[src/rtl/sync_fifo_prog.sv]
// Single-clock FIFO of arbitrary depth with programmable almost-full/almost-empty
// thresholds, fill level, sticky overflow/underflow flags and selectable FWFT/registered read.
module sync_fifo_prog #(
  parameter int    DSIZE       = 8,
  parameter int    DEPTH       = 16,
  parameter string FALLTHROUGH = "FALSE",
  localparam int   LW          = $clog2(DEPTH + 1)
) (
  input  logic             clk,
  input  logic             rst_n,
  input  logic             winc,
  input  logic [DSIZE-1:0] wdata,
  output logic             wfull,
  output logic             awfull,
  input  logic             rinc,
  output logic [DSIZE-1:0] rdata,
  output logic             rempty,
  output logic             arempty,
  output logic [LW-1:0]    level,
  input  logic [LW-1:0]    afull_thresh,
  input  logic [LW-1:0]    aempty_thresh,
  output logic             overflow,
  output logic             underflow,
  input  logic             clr_err
);

  localparam int PW = (DEPTH > 1) ? $clog2(DEPTH) : 1;
  localparam bit FT = (FALLTHROUGH == "TRUE");

  logic [DSIZE-1:0] mem_q [DEPTH];
  logic [PW-1:0]    wptr_q, wptr_d;
  logic [PW-1:0]    rptr_q, rptr_d;
  logic [LW-1:0]    level_q, level_d;
  logic             overflow_q, overflow_d;
  logic             underflow_q, underflow_d;
  logic             wr_ok, rd_ok;

  always_comb begin
    wfull   = (level_q == LW'(DEPTH));
    rempty  = (level_q == '0);
    awfull  = (level_q >= afull_thresh);
    arempty = (level_q <= aempty_thresh);
    level   = level_q;
    overflow  = overflow_q;
    underflow = underflow_q;
  end

  always_comb begin
    wr_ok = winc & ~wfull;
    rd_ok = rinc & ~rempty;
  end

  // Pointers wrap explicitly at DEPTH-1 so non-power-of-two depths work.
  always_comb begin
    wptr_d = wptr_q;
    if (wr_ok) begin
      wptr_d = (wptr_q == PW'(DEPTH - 1)) ? '0 : wptr_q + PW'(1);
    end
    rptr_d = rptr_q;
    if (rd_ok) begin
      rptr_d = (rptr_q == PW'(DEPTH - 1)) ? '0 : rptr_q + PW'(1);
    end
  end

  always_comb begin
    level_d = level_q;
    case ({wr_ok, rd_ok})
      2'b10:   level_d = level_q + LW'(1);
      2'b01:   level_d = level_q - LW'(1);
      default: level_d = level_q;
    endcase
  end

  // A new error in the same cycle as clr_err wins.
  always_comb begin
    overflow_d  = clr_err ? 1'b0 : overflow_q;
    underflow_d = clr_err ? 1'b0 : underflow_q;
    if (winc && wfull) begin
      overflow_d = 1'b1;
    end
    if (rinc && rempty) begin
      underflow_d = 1'b1;
    end
  end

  always_ff @(posedge clk) begin
    if (!rst_n) begin
      wptr_q      <= '0;
      rptr_q      <= '0;
      level_q     <= '0;
      overflow_q  <= 1'b0;
      underflow_q <= 1'b0;
    end else begin
      wptr_q      <= wptr_d;
      rptr_q      <= rptr_d;
      level_q     <= level_d;
      overflow_q  <= overflow_d;
      underflow_q <= underflow_d;
    end
  end

  always_ff @(posedge clk) begin
    if (rst_n && wr_ok) begin
      mem_q[wptr_q] <= wdata;
    end
  end

  generate
    if (FT) begin : g_fwft
      always_comb begin
        rdata = rempty ? '0 : mem_q[rptr_q];
      end
    end else begin : g_reg
      logic [DSIZE-1:0] rdata_q, rdata_d;

      always_comb begin
        rdata_d = rdata_q;
        if (rd_ok) begin
          rdata_d = mem_q[rptr_q];
        end
      end

      always_ff @(posedge clk) begin
        if (!rst_n) begin
          rdata_q <= '0;
        end else begin
          rdata_q <= rdata_d;
        end
      end

      always_comb begin
        rdata = rdata_q;
      end
    end
  endgenerate

endmodule

[config.mk]
export PLATFORM = asap7
export DESIGN_NAME = sync_fifo_prog
export DESIGN_NICKNAME = d
export VERILOG_FILES = /design/src/rtl/sync_fifo_prog.sv
export SDC_FILE = /design/constraint.sdc
export NUM_CORES = 1
export LEC_CHECK = 0
export ABC_AREA = 1
export BUFFER_PORTS_ARGS = -buffer_cell BUFx3_ASAP7_75t_R
export CAP_MARGIN = 20
export CORE_MARGIN = 2.5
export CORE_UTILIZATION = 64
export CORNER = TC
export CTS_CLUSTER_SIZE = 30
export DETAILED_ROUTE_END_ITERATION = 6
export PLACE_DENSITY = 0.84
export SYNTH_ARGS = -nofsm -noshare
export SYNTH_HDL_FRONTEND = slang
export SYNTH_SLANG_ARGS = --single-unit
[constraint.sdc]
# times in ps, capacitances in fF
create_clock -name clk -period 785 [get_ports clk]
set_input_delay 39.25 -clock clk [delete_from_list [all_inputs] [get_ports clk]]
set_output_delay 39.25 -clock clk [all_outputs]
set_load 5 [all_outputs]
# Yosys cells after proc, flatten, opt, wreduce, memory -nomap -nowiden
# Memories as Yosys holds them, arrays and structs flattened. A register that Yosys moved wholly into a read port is not among the register bits.
# Index checks and enable logic that the tools add are counted.
word_totals:
  out_inout_bits: 19
  inputBits: 23
  ram_bits: 128
  mem_count: 1
  word_cells: 37
  reg_bits: 15
op_classes:
  reduce_logical: 8
  bitwise: 4
  magnitude_cmp: 2
  addsub: 4
  n_eq_ne: 5
  mux: 8
mem_list:
  columns: ["name", "depth", "width", "read_ports", "rd_clocked_by_memory_dff", "write_ports", "line_no", "rtl"]
  rows:
  - ["mem_q", 16, 8, 1, 1, 1, "30", "logic [DSIZE-1:0] mem_q [DEPTH];"]
ops:
  columns: ["cell", "count"]
  rows:
  - ["5-bit case mux with 2 select lines", 1]
  - ["4-bit by 1-bit adder with 4-bit output, second input constant", 2]
  - ["4-bit == test, second input constant", 2]
  - ["4-bit two-way mux", 2]
  - ["2-bit nonzero test", 3]
  - ["5-bit by 1-bit adder with 5-bit output, second input constant", 1]
  - ["5-bit == test, second input constant", 1]
  - ["5-bit >= comparator", 1]
  - ["5-bit less-or-equal comparator", 1]
  - ["5-bit logical NOT", 1]
  - ["1-bit two-way mux", 5]
  - ["5-bit by 1-bit subtractor with 5-bit output, second input constant", 1]
  - ["1-bit logical AND", 3]
  - ["1-bit AND", 2]
  - ["2-bit by 1-bit == test with 1-bit output, second input constant", 1]
  - ["2-bit == test, second input constant", 1]
  - ["1-bit NOT", 2]
  - ["1-bit logical NOT", 1]

# Depth between registers and ports, before layout
# Gate-level depths: netlist (run 1).
logic_depth:
  depth_word: 6
  ltp_mapped: 14
  mapped_depth_nobuf: 13

# Worst setup path after synthesis (run 1)
# OpenSTA, ideal clock, no wires.
synth_timing:
  path_type: "reg-to-reg"
  start: "reg level_q[2], in the netlist level[2]"
  end: "reg level_q[3], in the netlist level[3]"
  path_stages_with_launch: 15
  required_ps: 763.7
  n_path_buf: 1
  setup_time_ps: 21.3
  arrival_time_ps: 384.4
  path_slack_ps: 379.3
  period_less_slack_ps: 405.7
  cell_sequence: "DFFHQNx1 > BUFx6f > NAND2x2 > NOR2x2 > AOI21x1 > INVx1 > NAND2x1 > INVx1 > FAx1 > INVx1 > FAx1 > XOR2x2 > AND3x1 > NOR2x1 > AOI21x1"
synth_between:
  elab_chain_cells: 5
  word_cells_on_any_way: 12
  cone_classes: "add/sub: 2; eq/ne: 3; mux: 1; bitwise: 4; reduce/logical: 2"
synth_lines:
  columns: ["element", "line_no", "rtl"]
  rows:
  - ["start: declaration", "33", "logic [LW-1:0] level_q, level_d;"]
  - ["start signal: assignment", "96", "level_q <= level_d;"]
  - ["5-bit == test or 5-bit logical NOT (tied branches)", "39, 40", null]
  - ["1-bit NOT (on tied branches)", "49, 50", null]
  - ["1-bit AND (on tied branches)", "49, 50", null]
  - ["2-bit by 1-bit == test with 1-bit output or 2-bit == test (tied branches)", "67", "case ({wr_ok, rd_ok})"]
  - ["5-bit case mux with 2 select lines or 2-bit nonzero test (tied branches)", null, null]
# Several ways; a longest one is shown, not always the timed one.
# A chain may end at the register's enable or synchronous reset.

# Final worst setup path (run 1)
layout_timing:
  start: "reg level_q[3], in the netlist level[3]"
  end: "reg level_q[3], in the netlist level[3]"
# The elaborated chain is that of the path after synthesis.

==> flow_summary.yaml, run 1 <==
sta:
  setup_viol_count_final: 0
  rsz0062_at_grt: "no"
  setup_tns_ps: 0
  clock_skew_ps: 7.846
  worstMarginPinSlew_ps: 248.1
  fmax_mhz: 2185
  fin_ws_ps: 327.3
  relSlewSlack_pct: 22.48
  fin_crit_sh_pct: 58.31
  period_minus_slack_ps: 457.7
  hold_viol: 0
  slew_viol_final: 0
clock_tree:
  cts_max_level: 4
  ctsRootBufferMaster: "BUFx4"
  clock_latency_ps: 87
  numCtsBuffers: 17
  clkTransAtPathRegs_ps: 17
  cts_tree: "done"
  cts_sinks: 151
  cts.path.max_buffers: 2
  postCtsSetupBuffers: 0
worst_setup_path:
  reg2regPathDepth: 13
  crit_chain: "NAND2x2 > NOR2x2 > AOI21x1 > INVx1 > NAND2x1 > INVx1 > FAx1 > INVx1 > FAx1 > XOR2x2 > AND3x1 > NOR2x1 > AOI21x1"
  cp_top_family: "simple AND/OR/NAND/NOR gates"
  path_buf_inv: 3
  cp-startpoint: "level[3]"
  worstSetupEndpoint: "level[3]"
  reg2reg_slack_ps: 327
  critPathKind: "flip-flop to flip-flop"
  start_kind: "flip-flop"
  r2r_end: "level[3]"
  cp_data_required_time_ps: 856
  crit_path_max_incr_delay_ps: 87
  cp_data_arrival_time_ps: 529
  crit_fanout: 9
  reg2reg_from: "level[3]"
  cp-end-kind: "flip-flop"
  crit_slowest_cell: "DFFHQNx1"
  cp_num_cells: 13
  path_common_cell: "INVx1"
floorplan:
  coreArea_um2: 185.9
  die_w_um: 18.82
  die-area_um2: 354.1
  initial_utilization_pct: 65.73
  die_h_um: 18.82
  io_pins: 42
  row_count: 50
global_routing:
  grt_pass1_vias: 7451
  grt_max_degree: 45
  use_m4_pct: 1.762
  grt_util_m3_pct: 16.76
  grt-busiest-layer: "M2"
  grt_pass1_wl_mm: 3.861
  use_m2_pct: 19.51
  gr-total-overflow: 0
  track_usage_pct: 8.292
pwr:
  vdd_drop_max_mv: 2.563
  power_frac_comb_pct: 34.7
  clock_power_share_pct: 30.1
  swShare_pct: 35.02
  p_switching_mw: 0.3254
  power_mw: 0.9293
  power.density_nw_per_um2: 7194
  internal-power_mw: 0.6038
  seq_power_share_pct: 35.2
  power.leakage_nw: 110.5
layout:
  area_growth_pct: 5.715
  multi_input_area_um2: 62.75
  layout_commonest_cell: "OAI21x1"
  seq_area_um2: 44.05
  nNetsFinal: 994
  drive_gt1_share_pct: 13.54
  finish.instance_area_um2: 129.2
  fin_cells: 1082
  fillers: 941
  mostFrequentLayoutCells: "OAI21x1, INVx1, DFFHQNx1"
  n_antenna_cell: 0
placed_design:
  place_inst: 1044
  numPortBuffers: 41
  dpl_worst_slack_ps: 334.1
  placed_area_um2: 121.6
  dp_hpwl_mm: 1.608
  place_congestion: 0.5746
drt:
  wl_mm: 2.417
  wl_per_cell_um: 2.234
  vias_per_cell: 7.590
  dr.pass1.iters: 3
  num_vias: 8212
  drtIter0Drc: 160
  drcViolationCount: 0
  ant_nets: 0
run:
  maxCapViolCount: 0
logic_synthesis:
  synth_top_cell_area_share_pct: 36.03
  synthCells: 980
  synthTopCellsByArea: "DFFHQNx1, OAI21x1, INVx1, AOI21x1, AO21x1"
  ys_ff_latch: 151
  yosysSeqAreaShare_pct: 36.03
  ys_warn_count: 1
  avgSynthCellArea_um2: 0.1247
  syn_nets: 1005
  synth_area_um2: 122.2
  synth.largest_area_cell: "DFFHQNx1"
  yosysUniqueCellTypes: 32
run_status:
  status: "completed"
min_path:
  hp-class: "input port to flip-flop"
[routing by layer]
layer  share of wire (%)  wire length [µm]  vias up
M7                     0                 0        -
M6                     0                 0        0
M5                   2.4                58        0
M4                   9.1               221       49
M3                    50              1199      454
M2                    39               937     4546
M1                     -                 -     3163
[cells in the mapped netlist (all sizes together)]
cell type / number
AOI22: 2
XNOR2: 1
AOI211: 1
NAND2: 51
BUF: 83
AND3: 4
OR3: 16
INV: 176
AOI221: 1
OA21: 24
NAND3: 5
OAI22: 3
OAI21: 293
NOR3: 3
XOR2: 1
DFFHQN: 151
OA22: 1
AO21: 66
OR2: 1
OA221: 1
AO22: 4
AND2: 6
FA: 2
AOI21: 58
NOR2: 26
[cell type report]
type / instances / share of cell area, %
Clock buffer: 26 / 5.045
Clock inverter: 6 / 0.4628
Inverter: 176 / 6.038
Multi-Input combinational cell: 570 / 48.58
Sequential cell: 151 / 34.10
Tap cell: 100 / 2.257
Timing Repair Buffer: 53 / 3.521
[logic make-up (layout without fill, tap and decap cells)]
family                     Yosys count  after routing  share of synthesized area (%)
AOI/OAI and AO/OA                  454            454                          41.88
xor gates and xnor gates             2              2                         0.2625
adders and majority gates            2              2                         0.3341
buffers and inverters              259            261                          12.61
DFF                                151            151                          36.03
and+or+nand+nor                    112            112                          8.877
[repair_timing]
| item | CTS | global route |
|---|---|---|
| hold endpoints to repair | 7 | 1 |
| hold buffers | 5 | 1 |
| gates resized for setup | 0 | 0 |
[power by group through the flow]
stage,sequential [mW],clock (mW),combinational (mW)
2_1_floorplan,0.321,0,0.297
3_3_place_gp,0.334,0,0.318
3_5_place_dp,0.334,0,0.321
4_1_cts,0.327,0.280,0.323
5_1_grt,0.329,0.287,0.338
6_report,0.327,0.280,0.323
[registers in the layout (all words and copies together), names as in the netlist]
register   cells
mem_q        128
rdata          8
level          5
rptr_q         4
wptr_q         4
overflow       1
underflow      1
[worst register-to-register path, stage by stage, from the launching register on]
cell,delay (ps)
DFFHQNx1,87
NAND2x2,32
NOR2x2,21
AOI21x1,39
INVx1,28
NAND2x1,22
INVx1,29
FAx1,42
INVx1,28
FAx1,29
XOR2x2,31
AND3x1,27
NOR2x1,15
AOI21x1,12
[metrics by stage]
| stage | hold slack, ps | utilization, % |
|---|---|---|
| floorplan | 59.05 | - |
| global placement | 60.18 | 65.43 |
| detailed placement | 60.76 | 65.43 |
| CTS | 0.7519 | 69.45 |
| global route | 12.18 | 69.49 |
| finish | 14.81 | 69.49 |
[worst min-delay path by stage]
stage	cells past startpoint	start	endpoint	slack, ps
after floorplan	3	mem_q[15][2]	mem_q[15][2]	59
after global placement	3	mem_q[12][0]	mem_q[12][0]	60
after detailed placement	3	mem_q[12][0]	mem_q[12][0]	61
after CTS	4	rst_n	wptr_q[2]	0.8
after global routing	5	clr_err	overflow	12
final	5	clr_err	overflow	15
Note: power is estimated with default switching activity, not from simulation.
==> run 2, diff against run 1 <==
Settings changed: CORE_UTILIZATION 64 to 56, PLACE_DENSITY 0.84 to 0.79.
Clock period 785 ps to 410 ps, I/O delays scaled along.
==> run 2 against run 1 <==
Effect of this change: hold slack worse by 5.6 ps; register-to-register slack got worse by 290 ps; power up 83%; setup slack worse by 290 ps; first-iteration DRC count fell by 20%.
==> flow_summary.yaml, run 2 (same netlist as run 1, synthesis figures left out) <==
layout:
  n_antenna_cell: 0
  nNetsFinal: 1019
  area_growth_pct: 6.586
  layout_commonest_cell: "OAI21x1"
  largest_reg_flops: 128
  largest-register: "mem_q"
  mostFrequentLayoutCells: "OAI21x1, INVx1, DFFHQNx1"
  drive_gt1_share_pct: 15.61
  fillers: 1101
  finish.instance_area_um2: 130.2
worst_setup_path:
  cp_top_family: "simple AND/OR/NAND/NOR gates"
  reg2reg_slack_ps: 34
  crit_path_max_incr_delay_ps: 61
  critPathKind: "flip-flop to flip-flop"
  cp_data_arrival_time_ps: 446
  cp-end-kind: "flip-flop"
  reg2regPathDepth: 13
  path_common_cell: "INVx1"
  start_kind: "flip-flop"
  path_buf_inv: 3
  r2r_end: "level[3]"
  crit_fanout: 4
  reg2reg_from: "level[2]"
  crit_chain: "NAND2x2 > NOR2x2 > AOI21x1 > INVx1 > NAND2x1 > INVx1 > FAx1 > INVx1 > FAx1 > XOR2x2 > AND3x1 > NOR2x1 > AOI21x1"
  cp_data_required_time_ps: 479
  crit_slowest_cell: "DFFHQNx1"
min_path:
  hold_path_depth: 5
  hp-class: "input port to flip-flop"
  min_from: "winc"
  whs_endpoint: "overflow"
sta:
  setup_tns_ps: 0
  hold_viol: 0
  hold_slack_ps: 9.186
  slew_viol_final: 0
  fmax_mhz: 2657
  period_minus_slack_ps: 376.3
  relSlewSlack_pct: 22.55
  fin_crit_sh_pct: 91.79
  worstMarginPinSlew_ps: 247.8
  fin_ws_ps: 33.65
  clock_skew_ps: 5.362
  rsz0062_at_grt: "no"
  setup_viol_count_final: 0
drt:
  wl_mm: 2.512
  drcViolationCount: 0
  num_vias: 8445
  ant_nets: 0
  dr.pass1.iters: 3
  vias_per_cell: 7.594
  drtIter0Drc: 128
  wl_per_cell_um: 2.259
floorplan:
  die-area_um2: 390.9
  io_pins: 42
  coreArea_um2: 210.2
  die_w_um: 19.77
  die_h_um: 19.77
  row_count: 53
  initial_utilization_pct: 58.14
global_routing:
  grt_max_degree: 36
  track_usage_pct: 7.819
  grt_pass1_vias: 7401
  gr-total-overflow: 0
  grt_pass1_wl_mm: 3.902
clock_tree:
  cts_tree: "done"
  cts_sinks: 151
  postCtsSetupBuffers: 0
  clock_latency_ps: 86
  ctsRootBufferMaster: "BUFx4"
  cts.path.max_buffers: 2
  cts.repair.resized: 0
  clkTransAtPathRegs_ps: 15
  numCtsBuffers: 17
  cts_max_level: 4
run_status:
  status: "completed"
run:
  maxCapViolCount: 0
pwr:
  p_switching_mw: 0.6103
  clock_power_share_pct: 25.6
  power_frac_comb_pct: 38.1
  power_mw: 1.701
  power.leakage_nw: 112.3
  power.density_nw_per_um2: 13060
  swShare_pct: 35.88
  internal-power_mw: 1.090
  seq_power_share_pct: 36.3
  vdd_drop_max_mv: 4.501
placed_design:
  placed_area_um2: 123.9
  dpl_worst_slack_ps: 36.68
  place_congestion: 0.5614
  numPortBuffers: 41
  dp_hpwl_mm: 1.701
==> run 2: cell types whose count changed in the layout (fill, tap and decap cells not counted), sizes merged <==
| cell | change |
|---|---|
| INV | -3 |
| BUF | +27 |
==> run 2: final cells by class <==
class                      instances  area (µm²)  area share [%]
multi-input combinational        570       62.75           48.18
clock inverter                     3      0.2187          0.1679
clock buffer                      28       5.365           4.120
sequential                       151       44.05           33.82
inverter                         176       7.800           5.989
timing repair buffer              78       6.969           5.351
tap                              106       3.091           2.373
==> run 2: how the worst max path moves through the flow <==
stage,start,cells past startpoint,endpoint
floorplan,level[2],14,level[3]
global placement,level[2],13,level[3]
global route,level[2],13,level[3]
CTS,level[2],13,level[3]
detailed placement,level[2],13,level[3]
finish,level[2],13,level[3]
==> run 2: per-stage QoR <==
| step | util [%] | std cells |
|---|---|---|
| after global routing | 61.97 | 1112 |
| after detailed placement | 58.96 | 1071 |
| after floorplan | - | 980 |
| final | 61.97 | 1112 |
| after global placement | 58.96 | 1071 |
| after CTS | 61.97 | 1112 |
==> run 2: timing repair <==
action,CTS,global route
endpoints found under the hold margin,9,0
hold buffers,10,0
setup endpoints to repair,0,0
==> run 2: power groups by stage <==
stage	combinational, mW	sequential (mW)	clock, mW
after floorplan	0.569	0.615	0
after global placement	0.641	0.631	0
after detailed placement	0.647	0.632	0
after CTS	0.651	0.619	0.436
after global routing	0.680	0.622	0.449
final	0.648	0.618	0.435
==> run 2: routing by layer <==
layer / wire (µm) / up-vias / track usage [%]
M1: - / 3212 / -
M2: 959 / 4714 / 18.54
M3: 1244 / 473 / 15.76
M4: 259 / 46 / 2.074
M5: 49 / 0 / 1.401
M6: 0 / 0 / 0
M7: 0 / - / 0
==> run 2: worst reg2reg max path, stage delays in order, from the launching register on <==
cell,delay [ps]
DFFHQNx1,61
NAND2x2,24
NOR2x2,18
AOI21x1,17
INVx1,17
NAND2x1,19
INVx1,27
FAx1,39
INVx1,27
FAx1,29
XOR2x2,31
AND3x1,26
NOR2x1,14
AOI21x1,12
==> run 3, diff against run 2 <==
--- a/config.mk
+++ b/config.mk
@@ -19 +19,2 @@
 export SYNTH_SLANG_ARGS = --single-unit
+export TNS_END_PERCENT = 50
==> constraint.sdc (replaced) <==
# times in ps, capacitances in fF
create_clock -name clk -period 410 [get_ports clk]
set_input_delay 0 -clock clk [delete_from_list [all_inputs] [get_ports clk]]
set_output_delay 0 -clock clk [all_outputs]
set_load 5 [all_outputs]
==> run 3 against run 2 <==
Effect of this change: core utilization grew 0.31 points; critical path depth did not move; die area is the same; sequential power hardly changed; fmax shrank 1.7%; hold slack lost 2.0 ps; first-iteration DRC count is 29% higher; clock skew barely moved; setup slack got worse by 6.3 ps; combinational power about the same; cell area grew 0.49%; critical endpoint unchanged; largest cell class unchanged.
==> flow_summary.yaml, run 3 (same netlist as run 1, synthesis figures left out) <==
sta:
  setup_tns_ps: 0
  relSlewSlack_pct: 25.08
  rsz0062_at_grt: "no"
  period_minus_slack_ps: 382.7
  setup_viol_count_final: 0
  slew_viol_final: 0
  worstMarginPinSlew_ps: 239.7
  fin_crit_sh_pct: 93.34
  hold_viol: 0
  fmax_mhz: 2613
  clock_skew_ps: 5.389
layout:
  n_antenna_cell: 0
  fillers: 1069
  finish.instance_area_um2: 130.9
  nNetsFinal: 1025
  layout_commonest_cell: "OAI21x1"
  drive_gt1_share_pct: 16.19
  largest_reg_flops: 128
  area_growth_pct: 7.112
  mostFrequentLayoutCells: "OAI21x1, INVx1, DFFHQNx1"
  largest-register: "mem_q"
worst_setup_path:
  reg2reg_from: "level[2]"
  cp_top_family: "simple AND/OR/NAND/NOR gates"
  cp_data_required_time_ps: 480
  path_common_cell: "INVx1"
  cp-end-kind: "flip-flop"
  crit_chain: "NAND2x2 > NOR2x2 > AOI21x1 > INVx1 > NAND2x1 > INVx1 > FAx1 > INVx1 > FAx1 > XOR2x2 > AND3x1 > NOR2x1 > AOI21x1"
  crit_path_max_incr_delay_ps: 61
  crit_slowest_cell: "DFFHQNx1"
  crit_fanout: 4
  cp_data_arrival_time_ps: 452
  critPathKind: "flip-flop to flip-flop"
  cp-startpoint: "level[2]"
  path_buf_inv: 3
  start_kind: "flip-flop"
floorplan:
  coreArea_um2: 210.2
  io_pins: 42
  die-area_um2: 390.9
  die_w_um: 19.77
  row_count: 53
  die_h_um: 19.77
  initial_utilization_pct: 58.14
run:
  maxCapViolCount: 0
clock_tree:
  clock_latency_ps: 86
  postCtsHoldBufs: 16
  cts.repair.resized: 0
  cts.path.max_buffers: 2
  clkTransAtPathRegs_ps: 15
  cts_sinks: 151
  postCtsSetupBuffers: 0
  ctsRootBufferMaster: "BUFx4"
  cts_tree: "done"
  cts_max_level: 4
  numCtsBuffers: 17
pwr:
  vdd_drop_max_mv: 4.211
  power.leakage_nw: 113.3
  power.density_nw_per_um2: 13110
drt:
  ant_nets: 0
  vias_per_cell: 7.415
  routed-wl-m3_mm: 1.199
  dr.pass1.iters: 4
  topRoutingLayerUsed: "M5"
  num_vias: 8297
  drcViolationCount: 0
  wl_per_cell_um: 2.191
  routedLengthm2_um: 965
  drtIter0Drc: 165
  wl_mm: 2.452
  wl_m4_um: 243
placed_design:
  numPortBuffers: 41
  dp_hpwl_mm: 1.670
  placed_area_um2: 123.9
  place_congestion: 0.5522
global_routing:
  track_usage_pct: 7.679
  grt_pass1_wl_mm: 3.840
  grt_pass1_vias: 7251
  grt_max_degree: 36
  gr-total-overflow: 0
min_path:
  min_from: "wdata[1]"
  hp-class: "input port to flip-flop"
run_status:
  status: "completed"
==> run 3: changes by cell type in the layout (fill, tap and decap cells not counted) <==
cell	before	now
BUFx10	21	22
BUFx2	11	18
INVx3	4	3
==> run 3: path summary, 6_finish.rpt <==
| kind | to | slack [ps] | cells after the start |
|---|---|---|---|
| worst min register to register | mem_q[4][3] | 60 | 3 |
| worst min-delay path | mem_q[5][1] | 7 | 3 |
| worst max register to register | level[3] | 27 | 13 |
| worst max-delay path | level[3] | 27 | 13 |
==> run 3: power breakdown <==
group	internal, mW	switching [mW]
Clock	0.280	0.169
Combinational	0.254	0.395
Sequential	0.571	0.0468
Total	1.10	0.611
==> run 3: worst min-delay path, delay by kind of cell <==
family / cells / cell delay, ps
AO/OA/AOI/OAI: 1 / 19
buffers and inverters: 2 / 85
==> run 3: metrics by stage <==
stage	setup slack (ps)	std cells	hold slack (ps)	total power [mW]	utilization, %
floorplan	4.290	980	23.73	1.184	-
global placement	40.83	1071	34.19	1.270	58.96
detailed placement	32.85	1071	34.41	1.276	58.96
CTS	30.10	1119	4.576	1.718	62.27
global route	12.37	1119	5.285	1.767	62.27
finish	27.31	1119	7.154	1.715	62.27
==> run 3: layer usage <==
| metal | track usage, % | up-vias |
|---|---|---|
| M4 | 1.825 | 42 |
| M5 | 1.391 | 0 |
| M1 | - | 3225 |
| M3 | 15.11 | 491 |
| M7 | 0 | - |
| M6 | 0 | 0 |
| M2 | 18.83 | 4539 |
==> run 3: area by class of cell <==
class	count	area [µm²]	share of cell area [%]
inverters	176	7.800	5.960
clock inverters	2	0.1458	0.1114
multi-input cells	570	62.75	47.94
clock buffers	30	5.642	4.311
flip-flops and latches	151	44.05	33.65
repair buffers	84	7.407	5.659
well taps	106	3.091	2.362
